==> src/rtl/alu_core_if.sv <==
// Bus bundle for the 8-bit execute-stage ALU: command/operands in, result out.
interface alu_core_if;
  logic [3:0] alu_cmd;
  logic [7:0] inA;
  logic [7:0] inB;
  logic       shiftcarry_in;
  logic [7:0] rslt;
  logic       shiftcarry_out;
  logic       zero;

  // Issuer of commands (datapath control / testbench)
  modport master (
    output alu_cmd, inA, inB, shiftcarry_in,
    input  rslt, shiftcarry_out, zero
  );

  // The ALU itself
  modport slave (
    input  alu_cmd, inA, inB, shiftcarry_in,
    output rslt, shiftcarry_out, zero
  );
endinterface

==> src/rtl/alu_core.sv <==
// 8-bit registered ALU. One-cycle latency, 16 ops, carry chaining for
// multi-byte add/sub/shift through shiftcarry_in/shiftcarry_out.
module alu_core (
  input  logic       clk,
  input  logic       reset,
  alu_core_if.slave  bus
);

  typedef enum logic [3:0] {
    OP_AND   = 4'h0, OP_XOR  = 4'h1, OP_OR   = 4'h2, OP_LSL  = 4'h3,
    OP_LSR   = 4'h4, OP_ADD  = 4'h5, OP_SUB  = 4'h6, OP_PASSA = 4'h7,
    OP_ADC   = 4'h8, OP_SBB  = 4'h9, OP_ASR  = 4'hA, OP_NOTA = 4'hB,
    OP_PASSB = 4'hC, OP_EQ   = 4'hD, OP_LTU  = 4'hE, OP_NOP  = 4'hF
  } alu_op_e;

  logic [7:0] rslt_q, rslt_d;
  logic       co_q, co_d;
  logic [8:0] sum9;
  logic [8:0] dif9;
  logic [7:0] a, b;
  logic       ci;

  assign a  = bus.inA;
  assign b  = bus.inB;
  assign ci = bus.shiftcarry_in;

  // 9-bit add/subtract; bit 8 is carry for add, borrow for subtract.
  // The carry-in only enters the sum for ADC/SBB so it is ignored elsewhere.
  always_comb begin
    sum9 = {1'b0, a} + {1'b0, b};
    dif9 = {1'b0, a} - {1'b0, b};
    if (alu_op_e'(bus.alu_cmd) == OP_ADC) sum9 = sum9 + {8'd0, ci};
    if (alu_op_e'(bus.alu_cmd) == OP_SBB) dif9 = dif9 - {8'd0, ci};
  end

  // Next result/carry selection; NOP and the logic ops fall out of defaults.
  always_comb begin
    rslt_d = rslt_q;
    co_d   = 1'b0;
    case (alu_op_e'(bus.alu_cmd))
      OP_AND:   rslt_d = a & b;
      OP_XOR:   rslt_d = a ^ b;
      OP_OR:    rslt_d = a | b;
      OP_LSL:   begin rslt_d = {a[6:0], ci};   co_d = a[7]; end
      OP_LSR:   begin rslt_d = {ci, a[7:1]};   co_d = a[0]; end
      OP_ADD,
      OP_ADC:   begin rslt_d = sum9[7:0];      co_d = sum9[8]; end
      OP_SUB,
      OP_SBB:   begin rslt_d = dif9[7:0];      co_d = dif9[8]; end
      OP_PASSA: rslt_d = a;
      OP_ASR:   begin rslt_d = {a[7], a[7:1]}; co_d = a[0]; end
      OP_NOTA:  rslt_d = ~a;
      OP_PASSB: rslt_d = b;
      OP_EQ:    rslt_d = {7'd0, (a == b)};
      OP_LTU:   rslt_d = {7'd0, (a < b)};
      OP_NOP:   begin rslt_d = rslt_q;         co_d = co_q; end
      default:  begin rslt_d = rslt_q;         co_d = co_q; end
    endcase
  end

  // Result and carry registers, cleared asynchronously.
  always_ff @(posedge clk or posedge reset) begin
    if (reset) begin
      rslt_q <= 8'h00;
      co_q   <= 1'b0;
    end else begin
      rslt_q <= rslt_d;
      co_q   <= co_d;
    end
  end

  assign bus.rslt           = rslt_q;
  assign bus.shiftcarry_out = co_q;
  assign bus.zero           = (rslt_q == 8'h00);

endmodule

==> src/flat_wrapper.sv <==
// flat-port wrapper written by rule: the top's interface ports become plain ports
module alu_core_flat 
  (clk, reset, bus_alu_cmd, bus_inA, bus_inB, bus_shiftcarry_in, bus_rslt, bus_shiftcarry_out, bus_zero);
  alu_core_if bus_i ();
  input  logic clk;
  input  logic reset;
  input wire logic [$bits(bus_i.alu_cmd)-1:0] bus_alu_cmd;
  input wire logic [$bits(bus_i.inA)-1:0] bus_inA;
  input wire logic [$bits(bus_i.inB)-1:0] bus_inB;
  input wire logic [$bits(bus_i.shiftcarry_in)-1:0] bus_shiftcarry_in;
  output wire logic [$bits(bus_i.rslt)-1:0] bus_rslt;
  output wire logic [$bits(bus_i.shiftcarry_out)-1:0] bus_shiftcarry_out;
  output wire logic [$bits(bus_i.zero)-1:0] bus_zero;
  assign bus_i.alu_cmd = bus_alu_cmd;
  assign bus_i.inA = bus_inA;
  assign bus_i.inB = bus_inB;
  assign bus_i.shiftcarry_in = bus_shiftcarry_in;
  assign bus_rslt = bus_i.rslt;
  assign bus_shiftcarry_out = bus_i.shiftcarry_out;
  assign bus_zero = bus_i.zero;
  alu_core u_core (.clk(clk), .reset(reset), .bus(bus_i));
endmodule
==> config.mk <==
export PLATFORM = ihp-sg13g2
export DESIGN_NAME = alu_core_flat
export DESIGN_NICKNAME = d
export VERILOG_FILES = /design/src/rtl/alu_core_if.sv /design/src/rtl/alu_core.sv /design/src/flat_wrapper.sv
export SDC_FILE = /design/constraint.sdc
export NUM_CORES = 1
export LEC_CHECK = 0
export BUFFER_PORTS_ARGS = -buffer_cell sg13g2_buf_2
export CORE_MARGIN = 30
export CORE_UTILIZATION = 36
export CTS_CLUSTER_SIZE = 4
export DETAILED_ROUTE_END_ITERATION = 12
export GPL_ROUTABILITY_DRIVEN = 1
export GPL_TIMING_DRIVEN = 0
export PLACE_DENSITY = 0.57
export SYNTH_ARGS = -nofsm -noshare
export SYNTH_HDL_FRONTEND = slang
export SYNTH_SLANG_ARGS = --single-unit
==> constraint.sdc <==
create_clock -name clk -period 2.64 [get_ports clk]
set_clock_uncertainty 0.15 [all_clocks]
set_input_delay 0.132 -clock clk [delete_from_list [all_inputs] [get_ports clk]]
set_output_delay 0.132 -clock clk [all_outputs]
set_load 0.1 [all_outputs]
== After elaboration in Yosys (flattened, before gate mapping) ==
Index checks and enable logic that the tools add are counted.
Cells by class
  $add $sub $neg: 4
  magnitude comparators: 1
  equality and inequality tests: 16
  mux-type cells: 4
  bitwise logic cells: 4
  reduce and logical (&&, ||, !) cells: 5
Operators with widths (count)
  case mux 8 bit (13 select lines): 1
  equality test 4 bit (second input constant): 8
  2-to-1 mux 9 bit: 2
  equality test 4 x 3 -> 1 bit (second input constant): 4
  adder 8 x 8 -> 9 bit: 1
  adder 9 x 1 -> 9 bit: 1
  subtractor 8 x 8 -> 9 bit: 1
  subtractor 9 x 1 -> 9 bit: 1
  bitwise AND 8 bit: 1
  equality test 4 x 2 -> 1 bit (second input constant): 2
  equality test 8 bit: 1
  logical NOT 8 bit: 1
  less-than comparator 8 bit: 1
  NOT 8 bit: 1
  OR 8 bit: 1
  XOR 8 bit: 1
  OR reduction 2 bit: 3
  case mux 1 bit (5 select lines): 1
  equality test 4 x 1 -> 1 bit (second input constant): 1
  logical NOT 4 bit: 1
Word-level totals
  register bits after elaboration: 9
  input port bits: 23
  output and inout port bits: 10
  logic and storage cells: 36

== Logic depth before layout (Yosys ltp) ==
Gate-level depths: netlist (run 1).
  depth in word-level cells: 4
  depth in mapped cells: 11
  mapped depth without buffers: 9

== Worst setup path before layout (run 1) ==
No wires, ideal clock.
  kind: input-to-reg
  start point: input port bus_inB[1]
  end point: register u_core.rslt_q[6], in the netlist u_core.bus.rslt[6]
  setup time: 0.121 ns
  arrival: 1.456 ns
  data required time: 2.369 ns
  path slack: 0.913 ns
  stages on the path: 10
  path buffers: 1
  path through: buf_16 -> xnor2_1 -> nor4_2 -> a221oi_1 -> o21ai_1 -> a21o_1 -> o21ai_1 -> a221oi_1 -> nor4_1 -> or3_1
Between the ends
  word-level cells in the longest chain between the ends: 4
  elaborated cells on any way between the ends: 7
  those cells by class: 4 x add/sub; 3 x mux
Ends and longest elaborated chain
  start: declaration: line flat_wrapper.sv:9  | input wire logic [$bits(bus_i.inB)-1:0] bus_inB;
  adder 8 x 8 -> 9 bit / subtractor 8 x 8 -> 9 bit (equally long branches): line alu_core.sv:30, alu_core.sv:31
  adder 9 x 1 -> 9 bit / subtractor 9 x 1 -> 9 bit (equally long branches): line alu_core.sv:32, alu_core.sv:33
  2-to-1 mux 9 bit, on equally long branches: line alu_core.sv:32, alu_core.sv:33
  case mux 8 bit (13 select lines) (*): line alu_core.sv:40  | case (alu_op_e'(bus.alu_cmd))
  end signal: assignment: line alu_core.sv:67  | rslt_q <= rslt_d;
  end: declaration: line alu_core.sv:16  | logic [7:0] rslt_q, rslt_d;
Every way passes the cells marked *; elsewhere a longest branch is shown, timed or not.
A chain may end at the register's enable or synchronous reset.

== Worst setup path after layout (run 1) ==
  start point: input port bus_inB[0]
  end point: register u_core.rslt_q[6], in the netlist u_core.bus.rslt[6]
The elaborated chain is that of the path after synthesis.

==> impl_results.md, run 1 <==
- Die area: 29100 um^2
- Ant diodes: 0
- Post-synthesis compound-gate area fraction: 29.9%
- Die W: 171 um
- TritonRoute pass-1 iters: 4
- Max frequency: 484 MHz
- Vias in the first global route: 2760
- GRT overflow: 0
- Final setup vio count: 0
- Endpoint class of the critical path: register
- RePlAce Congestion: 0.486
- Global-route wire length before repair: 18000 um
- Starting Density: 36.5%
- Slew Viols, Final: 0
- Num ports: 33
- Clk sink count: 9
- Max rail drop VDD: 2150 uV
- Power per standard cell area: 141 nW/um^2
- Post-synthesis instance total: 383
- Number of DRC markers in iteration 0: 225
- CTS buffer count: 3
- Initial antenna violation count: 0
- Post-synth top area cell: dfrbpq_1
- Share of layout cells above drive strength 1: 12.7%
- Warnings, synthesis: 1
- # port buffers: 17
- Tap cell count: 0
- Critical Path, Cell by Cell: buf_8 -> buf_1 -> xnor2_1 -> nor4_2 -> a221oi_1 -> o21ai_1 -> a21o_1 -> o21ai_1 -> a221oi_1 -> nor4_1 -> or3_1
- CTS max path bufs: 2
- Largest net degree at the start of global routing: 9
- CTS clk-pin slew, worst paths: 40 ps
- Mean routed wirelength per cell: 27.4 um
- Final hold viol count: 0
- Simple-Gate Fraction of Synth Area: 33.1%
- Multiplexer share of the synthesized area: 1.24%
- Worst-Margin Slew: 416 ps
- Startpoint types: primary input
- Final ANT Viol Nets: 0
- Final Non-Filler Cells: 426
- Hpwl dp: 9930 um
- Static Leak: 476 nW
- Post-synthesis xor/xnor area fraction: 6.93%
- Max cap viols: 0
- Worst-skew pair later-pin latency: 170 ps
- Max stage delay on crit path: 310 ps
- Slowest-stage cell, CP: o21ai_1
- Vias per cell: 6.67
- Num rows: 29
- Routed via count: 2842
- GRT Util Overall: 5.33%
- Worst min path class: primary input to async pin
- Area grow syn2layout: 8.25%
- Pins over their fanout limit: 0
- Seq/Total Area, Yosys: 10.0%
- Largest family of logic cells by synthesized area: simple AND/OR/NAND/NOR gates
- Status: finished clean
- Distinct cell type count after synthesis: 36
- Post-CTS Setup Inserts: 0
- Post-Synthesis Cell Area: 4400 um^2
- Core area: 12000 um^2
- Yosys top cell area share: 10.0%
- H-tree levels: 1
- Synth Net Count: 406
- CTS tree: built
- Root Buffer Master: buf_4
- Tcrit/Tclk final: 78.3%
- Arr. time, crit path: 1970 ps
- Critical Path RT: 2540 ps
- Area contributors post-synth: dfrbpq_1, o21ai_1, buf_16
- Nets: 450
- Mapped Avg Cell Area: 11.5 um^2
- Final setup TNS: 0 ps
- RSZ-0062 raised after global routing: false
- Synth cell count leaders: o21ai_1, nor2_1, nand2_1
- Final wirelength: 11700 um
- Seq cells post-synth: 9
- Tmin final: 2070 ps
- Die height: 171 um
- Crit Path Category: primary input to register
- Resized cells post-CTS: 0
- Fillers: 816
- Post-synth top flop: dfrbpq_1
- CP max FO: 8
- Top-count cell post-synth: o21ai_1
- Post-route DRC: 0
- Slew HR: 83.4%
- DP Cell Count: 422
- Hold Buf Count CTS: 0
sequential cells by signal (all words and copies together), names as in the netlist:
signal / flops
u_core.bus.shiftcarry_out: 1
u_core.bus.rslt: 8
critical path: cells and delay by family:
kind            cells  cell delay (ps)
buf+inv             2              210
compound gates      5              900
simple gates        3              520
xor+xnor            1              190
path summary, 6_finish.rpt:
check / from / end / slack (ps) / cells past startpoint
min in group clk: bus_inA[5] / u_core.bus.rslt[6]$_DFFE_PP0N_ / 120 / 4
max in group asynchronous: reset / u_core.bus.rslt[6]$_DFFE_PP0N_ / 2040 / 3
setup reg to reg: u_core.bus.rslt[6]$_DFFE_PP0N_ / u_core.bus.rslt[6]$_DFFE_PP0N_ / 1900 / 3
setup / recovery: bus_inB[0] / u_core.bus.rslt[6]$_DFFE_PP0N_ / 570 / 11
hold reg to reg: u_core.bus.rslt[0]$_DFFE_PP0N_ / u_core.bus.rslt[0]$_DFFE_PP0N_ / 160 / 2
hold / removal: reset / u_core.bus.rslt[4]$_DFFE_PP0N_ / 20 / 2
cell type report:
type / instances / area, um^2 / share of cell area, %
Multi-Input combinational cell: 314 / 3130 / 65.8
Buffer: 35 / 664 / 14.0
Sequential cell: 9 / 441 / 9.26
Timing Repair Buffer: 39 / 314 / 6.60
Inverter: 25 / 161 / 3.39
Clock buffer: 3 / 43.5 / 0.915
Clock inverter: 1 / 5.44 / 0.114
power by group:
part           internal, W  switching (W)  total (W)
logic             0.000137       0.000242   0.000379
registers         0.000210     0.00000969   0.000219
clock network    0.0000427      0.0000298  0.0000730
total             0.000389       0.000282   0.000671
kinds of logic (layout without fill, tap and decap cells):
| logic type | count (synthesis) | after routing |
|---|---|---|
| AND/OR/NAND/NOR | 165 | 165 |
| flip-flops | 9 | 9 |
| AO/OA/AOI/OAI | 125 | 125 |
| XOR/XNOR | 21 | 21 |
| buffers and inverters | 60 | 103 |
| multiplexers | 3 | 3 |
layout by cell type (no fill, tap or decap), types with 7 or more instances in the layout:
cell type  Yosys  final
a21oi_1       27     27
buf_8          7      7
buf_2          4     21
buf_1         14     36
nor2_1        40     40
a22oi_1       23     23
buf_16         7      7
inv_1         23     24
nor3_1         8      8
or2_1          8      8
nand3_1       10     10
o21ai_1       47     47
and2_1        11     11
xnor2_1       17     17
nand2b_1      14     14
dfrbpq_1       9      9
a221oi_1      21     21
nor4_1         7      7
nand2_1       36     36
nor2b_1       11     11
layer usage:
layer   wire length [um]  share of wire, %  vias to the layer above  global-route usage, %
Metal1                 -                 -                     1439                      -
Metal2              5910                51                     1303                   13.9
Metal3              5090                44                       97                   8.08
Metal4               663               5.7                        3                      0
Metal5                19              0.16                        -                      0
metrics by stage:
stage | hold slack [ps] | utilization (%) | cell area [um^2] | setup WS (ps) | total power [W]
6_report | 24.0 | 39.5 | 4760 | 574 | 0.000671
3_5_place_dp | 144 | 39.1 | 4710 | 410 | 0.000599
2_1_floorplan | 212 | - | 4400 | 913 | 0.000511
4_1_cts | 20.4 | 39.5 | 4760 | 578 | 0.000673
5_1_grt | 24.4 | 39.5 | 4760 | 439 | 0.000710
3_3_place_gp | 144 | 37.8 | 4550 | 564 | 0.000588
Power figures use the tool's default switching activity.
==> run 2, diff against run 1 <==
--- a/config.mk
+++ b/config.mk
@@ -5,6 +5,7 @@
 export SDC_FILE = /design/constraint.sdc
 export NUM_CORES = 1
 export LEC_CHECK = 0
+export ABC_AREA = 1
 export BUFFER_PORTS_ARGS = -buffer_cell sg13g2_buf_2
 export CORE_MARGIN = 30
 export CORE_UTILIZATION = 36
@@ -12,7 +13,7 @@
 export DETAILED_ROUTE_END_ITERATION = 12
 export GPL_ROUTABILITY_DRIVEN = 1
 export GPL_TIMING_DRIVEN = 0
-export PLACE_DENSITY = 0.57
+export PLACE_DENSITY = 0.59
 export SYNTH_ARGS = -nofsm -noshare
 export SYNTH_HDL_FRONTEND = slang
 export SYNTH_SLANG_ARGS = --single-unit
==> constraint.sdc (replaced) <==
create_clock -name clk -period 1.93 [get_ports clk]
set_clock_uncertainty 0.15 [all_clocks]
set_input_delay 0.0965 -clock clk [delete_from_list [all_inputs] [get_ports clk]]
set_output_delay 0.0965 -clock clk [all_outputs]
set_load 0.1 [all_outputs]
==> run 2 against run 1 <==
Effect of this change: combinational power is 2% lower; highest routed layer is now Metal4; sequential cell count stayed put; critical endpoint is now u_core.bus.rslt[7]$_DFFE_PP0N_; via count is 29% lower; critical path depth is 2 higher; largest cell class unchanged; area after synthesis is 32% lower; sequential power is 37% higher.
==> impl_results.md, run 2 <==
- Yosys top cell area share: 16.3% (was 10.0%)
- Seq/Total Area, Yosys: 14.8% (was 10.0%)
- Final wirelength: 7560 um (was 11700 um)
- CTS buffer count: 3 (unchanged)
- Initial antenna violation count: 0 (unchanged)
- RSZ-0062 raised after global routing: false (unchanged)
- Ant diodes: 0 (unchanged)
- Tap cell count: 0 (unchanged)
- Post-CTS Setup Inserts: 0 (unchanged)
- Slew HR: 84.7% (was 83.4%)
- Fillers: 558 (was 816)
- Post-synthesis instance total: 306 (was 383)
- Final setup TNS: 0 ps (unchanged)
- Slew Viols, Final: 0 (unchanged)
- Status: finished clean (unchanged)
- Mapped Avg Cell Area: 9.73 um^2 (was 11.5 um^2)
- Largest register FFs: 8 (unchanged)
- GRT Util Overall: 4.55% (was 5.33%)
- Worst-skew pair later-pin latency: 160 ps (was 170 ps)
- Hold Path Depth: 3
- Num rows: 23 (was 29)
- Post-synth top flop: dfrbpq_1 (unchanged)
- CTS clk-pin slew, worst paths: 40 ps (about the same)
- Tmin final: 1580 ps
- Starting Density: 38.0% (was 36.5%)
- Worst path bufs/invs: 1 (was 2)
- Critical Path, Cell by Cell: buf_2 -> nand2_1 -> o21ai_1 -> nand2_1 -> nand2_1 -> xnor2_1 -> nand2_1 -> nor2_2 -> nand2b_1 -> nand2b_1 -> nand2_1 -> nand3_1 -> nand3_1 (was buf_8 -> buf_1 -> xnor2_1 -> nor4_2 -> a221oi_1 -> o21ai_1 -> a21o_1 -> o21ai_1 -> a221oi_1 -> nor4_1 -> or3_1)
- Final ANT Viol Nets: 0 (unchanged)
- Critical Path RT: 1830 ps (was 2540 ps)
- Post-Synthesis Cell Area: 2980 um^2 (was 4400 um^2)
- Distinct cell type count after synthesis: 26 (was 36)
- Worst min path class: primary input to register (was primary input to async pin)
- DP Cell Count: 339 (was 422)
- Global-route wire length before repair: 12000 um (was 18000 um)
- Power per standard cell area: 231 nW/um^2 (was 141 nW/um^2)
- Levels on crit path: 13 (was 11)
- Post-synth top area cell: nand2_1 (was dfrbpq_1)
- GRT overflow: 0 (unchanged)
- RePlAce Congestion: 0.508 (was 0.486)
- Number of DRC markers in iteration 0: 91 (was 225)
- Seq cells post-synth: 9 (unchanged)
- Largest net degree at the start of global routing: 9 (unchanged)
- Top-count cell post-synth: nand2_1 (was o21ai_1)
- CP max FO: 6 (was 8)
- Static Leak: 285 nW (was 476 nW)
- Final Non-Filler Cells: 344 (was 426)
- CP delay by family, top: simple AND/OR/NAND/NOR gates (was compound AO/OA/AOI/OAI gates)
- Arr. time, crit path: 1470 ps (was 1970 ps)
- Slowest-stage cell, CP: o21ai_1 (unchanged)
- Most used cell, CP: nand2_1
- Vias per cell: 5.85 (was 6.67)
- Tcrit/Tclk final: 81.6%
- Vias in the first global route: 2063 (was 2760)
- Max cap viols: 0 (unchanged)
- Area grow syn2layout: 12.1% (was 8.25%)
- Synth cell count leaders: nand2_1, inv_1, nor2_1 (was o21ai_1, nor2_1, nand2_1)
- Die area: 22800 um^2 (was 29100 um^2)
- Worst-Margin Slew: 384 ps (was 416 ps)
- Pins over their fanout limit: 0 (unchanged)
- Commonest non-fill, non-tap cell in the layout: nand2_1 (was o21ai_1)
- Max frequency: 635 MHz
- Routed via count: 2013 (was 2842)
- Max rail drop VDD: 4820 uV (was 2150 uV)
- Root Buffer Master: buf_4 (unchanged)
- Metal3 WL post-DR: 3680 um (was 5090 um)
- TritonRoute pass-1 iters: 4 (unchanged)
- Final hold viol count: 0 (unchanged)
- Nets: 368 (was 450)
- Hpwl dp: 6440 um (was 9930 um)
- WL Metal4: 155 um (was 663 um)
- Core area: 7850 um^2 (was 12000 um^2)
- Area contributors post-synth: nand2_1, dfrbpq_1, inv_1 (was dfrbpq_1, o21ai_1, buf_16)
- Final setup vio count: 0 (unchanged)
- CTS max path bufs: 2 (unchanged)
- Crit Path Category: primary input to register (unchanged)
- CTS tree: built (unchanged)
- Warnings, synthesis: 1 (unchanged)
- Worst-case reg-to-reg path depth: 2 (was 3)
- # port buffers: 31 (was 17)
- Num ports: 33 (unchanged)
- H-tree levels: 1 (unchanged)
- Post-route DRC: 0 (unchanged)
- Max stage delay on crit path: 180 ps (was 310 ps)
- Routed Metal2 length: 3730 um (was 5910 um)
- Endpoint class of the critical path: register (unchanged)
- Startpoint types: primary input (unchanged)
- Resized cells post-CTS: 0 (unchanged)
- Die height: 151 um (was 171 um)
- Die W: 151 um (was 171 um)
- Commonest cells after routing, fill and taps aside: nand2_1, inv_1, nor2_1, buf_2, a22oi_1 (was o21ai_1, nor2_1, buf_1, nand2_1, a21oi_1)
- Synth Net Count: 329 (was 406)
- Hold Buf Count CTS: 0 (unchanged)
- Mean routed wirelength per cell: 22.0 um (was 27.4 um)
- Share of layout cells above drive strength 1: 17.2% (was 12.7%)
- Clk sink count: 9 (unchanged)
run 2: cell types whose count changed after synthesis, sizes merged, moves of 11 or more:
| cell | before | now |
|---|---|---|
| o21ai | 47 | 9 |
| buf | 35 | 2 |
| and2 | 11 | 0 |
| a21oi | 28 | 17 |
| inv | 25 | 63 |
| nand2 | 38 | 75 |
| nand2b | 18 | 7 |
| a221oi | 21 | 5 |
run 2: final timing paths:
check | start | endpoint | slack [ps]
worst min register to register | u_core.bus.rslt[5]$_DFFE_PP0N_ | u_core.bus.rslt[5]$_DFFE_PP0N_ | 160
worst max-delay path | bus_inA[0] | u_core.bus.rslt[7]$_DFFE_PP0N_ | 350
worst min-delay path | bus_inA[3] | u_core.bus.rslt[2]$_DFFE_PP0N_ | 70
worst max register to register | u_core.bus.rslt[2]$_DFFE_PP0N_ | u_core.bus.rslt[2]$_DFFE_PP0N_ | 1310
max in group asynchronous | reset | u_core.bus.rslt[5]$_DFFE_PP0N_ | 970
min in group asynchronous | reset | u_core.bus.shiftcarry_out$_DFFE_PP0N_ | 370
run 2: per-layer routing:
layer   up-vias  share of wire [%]  global-route usage (%)
Metal1     1081                  -                       -
Metal2      892                 49                    10.8
Metal3       40                 49                    7.75
Metal4        0                2.0                       0
Metal5        -                  0                       0
run 2: power by group:
| part | total (W) | internal [W] | switching [W] |
|---|---|---|---|
| Sequential | 0.000300 | 0.000289 | 0.0000113 |
| Clock | 0.0000992 | 0.0000584 | 0.0000405 |
| Combinational | 0.000372 | 0.000106 | 0.000266 |
| Total | 0.000772 | 0.000454 | 0.000318 |
run 2: area by class of cell:
type / instances / area [um^2] / share of cell area (%)
Clock buffer: 3 / 43.5 / 1.30
Sequential cell: 9 / 441 / 13.2
Multi-Input combinational cell: 232 / 2170 / 65.0
Timing Repair Buffer: 34 / 312 / 9.35
Inverter: 63 / 352 / 10.5
Clock inverter: 1 / 5.44 / 0.163
Buffer: 2 / 14.5 / 0.435
run 2: cell families after synthesis:
group,count (synthesis),share of synthesized area [%]
AO/OA/AOI/OAI,54,18.8
XOR/XNOR,18,8.78
flip-flops,9,14.8
AND/OR/NAND/NOR,160,45.3
buffers and inverters,65,12.3
run 2: stage by stage:
stage                     setup slack (ps)  cell area, um^2  utilization (%)  hold WS (ps)  power, W
final                                  354             3340             42.6          70.5  0.000772
after global routing                   130             3340             42.6          89.1  0.000820
after CTS                              350             3320             42.3         0.466  0.000774
after detailed placement               192             3270             41.7           153  0.000674
after global placement                 152             3260             41.5           149  0.000672
after floorplan                       55.0             2980                -          88.9  0.000577
run 2: worst min-delay path: cells and delay by family:
kind	cells	cell delay [ps]
buffers and inverters	1	90
AOI/OAI and AO/OA	1	90
and+or+nand+nor	1	40
==> run 3, diff against run 2 <==
--- a/config.mk
+++ b/config.mk
@@ -13,7 +13,7 @@
 export DETAILED_ROUTE_END_ITERATION = 12
 export GPL_ROUTABILITY_DRIVEN = 1
 export GPL_TIMING_DRIVEN = 0
-export PLACE_DENSITY = 0.59
+export PLACE_DENSITY = 0.61
 export SYNTH_ARGS = -nofsm -noshare
 export SYNTH_HDL_FRONTEND = slang
 export SYNTH_SLANG_ARGS = --single-unit
==> constraint.sdc (replaced) <==
create_clock -name clk -period 1.33 [get_ports clk]
set_clock_uncertainty 0.15 [all_clocks]
set_input_delay 0.0665 -clock clk [delete_from_list [all_inputs] [get_ports clk]]
set_output_delay 0.0665 -clock clk [all_outputs]
set_load 0.1 [all_outputs]
==> run 3 against run 2 <==
Effect of this change: the run now ends with setup timing unresolved; critical path depth grew 1; routed wire length grew 14%; sequential power grew 48%; sequential cell count is the same; non-clock buffer count grew 50; power grew 58%; utilization grew 9.2 points; hold slack lost 54 ps; largest cell class unchanged; largest power group unchanged; highest routed layer is now Metal5.
==> impl_results.md, run 3 (synthesized netlist as in run 2, its figures left out) <==
- RSZ-0062 raised after global routing: true (was false)
- Worst-skew pair later-pin latency: 160 ps (about the same)
- Final hold viol count: 0 (unchanged)
- Vias per cell: 5.87 (was 5.85)
- Slew Viols, Final: 0 (unchanged)
- CP max FO: 4 (was 6)
- CTS clk-pin slew, worst paths: 40 ps (about the same)
- Fillers: 511 (was 558)
- Hold endpoint: u_core.bus.rslt[2]$_DFFE_PP0N_ (unchanged)
- Nets: 418 (was 368)
- CTS buffer count: 3 (unchanged)
- Worst r2r src: u_core.bus.rslt[2]$_DFFE_PP0N_ (unchanged)
- Flop-to-flop setup slack: 620 ps (was 1310 ps)
- Final ANT Viol Nets: 0 (unchanged)
- Commonest cells after routing, fill and taps aside: inv_1, buf_1, nand2_1, nand2_2, buf_2 (was nand2_1, inv_1, nor2_1, buf_2, a22oi_1)
- Commonest non-fill, non-tap cell in the layout: inv_1 (was nand2_1)
- Clk sink count: 9 (unchanged)
- Vias in the first global route: 2151 (was 2063)
- Largest net degree at the start of global routing: 9 (unchanged)
- Tap cell count: 0 (unchanged)
- Critical Path RT: 1220 ps (was 1830 ps)
- Slowest-stage cell, CP: nand2b_2 (was o21ai_1)
- Final Non-Filler Cells: 394 (was 344)
- Failing checks: setup timing
- Crit Path Category: primary input to register (unchanged)
- Die height: 151 um (unchanged)
- GRT overflow: 0 (unchanged)
- Num ports: 33 (unchanged)
- Final wirelength: 8610 um (was 7560 um)
- Endpoint class of the critical path: register (unchanged)
- Worst-case reg-to-reg path depth: 2 (unchanged)
- DP Cell Count: 339 (unchanged)
- Ant diodes: 0 (unchanged)
- Max stage delay on crit path: 130 ps (was 180 ps)
- Largest register FFs: 8 (unchanged)
- Worst Min Path Start: bus_inA[1] (was bus_inA[3])
- Worst-Margin Slew: 309 ps (was 384 ps)
- Final core occ: 51.7% (was 42.6%)
- Critical Path, Cell by Cell: buf_8 -> nor2b_2 -> inv_2 -> nor2_2 -> nand3_1 -> nor2_2 -> nand2b_2 -> nor2_2 -> nand2_2 -> nand2b_2 -> nor2_2 -> xnor2_1 -> a21oi_1 -> nand3_1 (was buf_2 -> nand2_1 -> o21ai_1 -> nand2_1 -> nand2_1 -> xnor2_1 -> nand2_1 -> nor2_2 -> nand2b_1 -> nand2b_1 -> nand2_1 -> nand3_1 -> nand3_1)
- Die W: 151 um (unchanged)
- Root Buffer Master: buf_4 (unchanged)
- Most used cell, CP: nor2_2 (was nand2_1)
- Share of layout cells above drive strength 1: 26.9% (was 17.2%)
- R2r endpoint: u_core.bus.rslt[2]$_DFFE_PP0N_ (unchanged)
- Area grow syn2layout: 36.3% (was 12.1%)
- Status: finished with violations (was finished clean)
- GRT Util Overall: 4.90% (was 4.55%)
- Die area: 22800 um^2 (unchanged)
- Starting Density: 38.0% (unchanged)
- Hpwl dp: 6520 um (was 6440 um)
- Fin worst setup slack: -27.4 ps (was 354 ps)
- Static Leak: 253 nW (was 285 nW)
- Tmin final: 1360 ps
- Power per standard cell area: 300 nW/um^2 (was 231 nW/um^2)
- Slew HR: 87.7% (was 84.7%)
- CTS max path bufs: 2 (unchanged)
- Arr. time, crit path: 1250 ps (was 1470 ps)
- Pins over their fanout limit: 0 (unchanged)
- Startpoint types: primary input (unchanged)
- H-tree levels: 1 (unchanged)
- Hold Path Depth: 3 (unchanged)
- Core area: 7850 um^2 (unchanged)
- Number of DRC markers in iteration 0: 175 (was 91)
- Max cap viols: 0 (unchanged)
- Post-route DRC: 0 (unchanged)
- Global-route wire length before repair: 13000 um (was 12000 um)
- Initial antenna violation count: 0 (unchanged)
- Routed via count: 2313 (was 2013)
- # port buffers: 31 (unchanged)
- Max rail drop VDD: 4110 uV (was 4820 uV)
- Tcrit/Tclk final: 102%
- Num rows: 23 (unchanged)
- Mean routed wirelength per cell: 21.8 um (was 22.0 um)
- Max frequency: 737 MHz
- Total power: 0.00122 W (was 0.000772 W)
- CTS tree: built (unchanged)
- Final setup vio count: 3 (was 0)
- TritonRoute pass-1 iters: 4 (unchanged)
- Worst min path class: primary input to register (unchanged)
- RePlAce Congestion: 0.513 (was 0.508)
-- run 3: cell types whose count changed in the layout (fill, tap and decap cells not counted), moves of 5 or more --
cell	previous run	this run
nand2_2	8	27
nor2_2	8	18
buf_8	0	5
nor2_1	34	24
nand2_1	67	48
buf_1	4	50
inv_1	59	52
-- run 3: worst max-delay path by stage --
stage	from	slack [ps]	end
6_report	bus_alu_cmd[0]	-30	u_core.bus.rslt[7]$_DFFE_PP0N_
5_1_grt	bus_alu_cmd[0]	-130	u_core.bus.rslt[7]$_DFFE_PP0N_
4_1_cts	bus_alu_cmd[3]	-60	u_core.bus.rslt[7]$_DFFE_PP0N_
3_5_place_dp	bus_inA[2]	-360	u_core.bus.shiftcarry_out$_DFFE_PP0N_
3_3_place_gp	bus_inA[0]	-340	u_core.bus.rslt[7]$_DFFE_PP0N_
2_1_floorplan	bus_alu_cmd[3]	-5	u_core.bus.rslt[7]$_DFFE_PP0N_
-- run 3: area by class of cell --
cell class	count	area (um^2)	area share, %
buffer	2	14.5	0.358
clock inverter	1	5.44	0.134
clock buffer	3	43.5	1.07
inverter	63	390	9.61
sequential	9	448	11.0
timing repair buffer	84	864	21.3
multi-input combinational	232	2290	56.5
-- run 3: per-layer routing --
metal | wire length (um) | up-vias | global-route usage, %
Metal5 | 31 | - | 0
Metal4 | 493 | 9 | 0.307
Metal3 | 3960 | 93 | 7.94
Metal2 | 4120 | 1035 | 11.8
Metal1 | - | 1176 | -
-- run 3: power breakdown --
part	internal, W	switching, W	total (W)
sequential	0.000425	0.0000191	0.000444
combinational	0.000213	0.000419	0.000632
clock	0.0000847	0.0000569	0.000142
-- run 3: critical path: cells and delay by family --
kind	cells	cell delay, ps
AO/OA/AOI/OAI	1	80
XOR/XNOR	1	90
buffers and inverters	2	100
AND/OR/NAND/NOR	10	900
-- run 3: repair_timing --
item	CTS	global route
pin swaps	22	28
setup endpoints to repair	6	9
hold buffers	1	0
setup buffers	35	18
hold endpoints to repair	1	0
resized for setup	26	35
-- run 3: per-stage QoR --
step / worst slack (ps) / setup TNS (ps) / area, um^2 / hold WS (ps)
CTS: -55.5 / -79.1 / 3770 / 36.0
global placement: -341 / -1760 / 3280 / 143
detailed placement: -356 / -1900 / 3290 / 129
floorplan: -5.49 / -5.49 / 3000 / 58.9
finish: -27.4 / -54.9 / 4060 / 16.3
global route: -126 / -712 / 4060 / 16.3
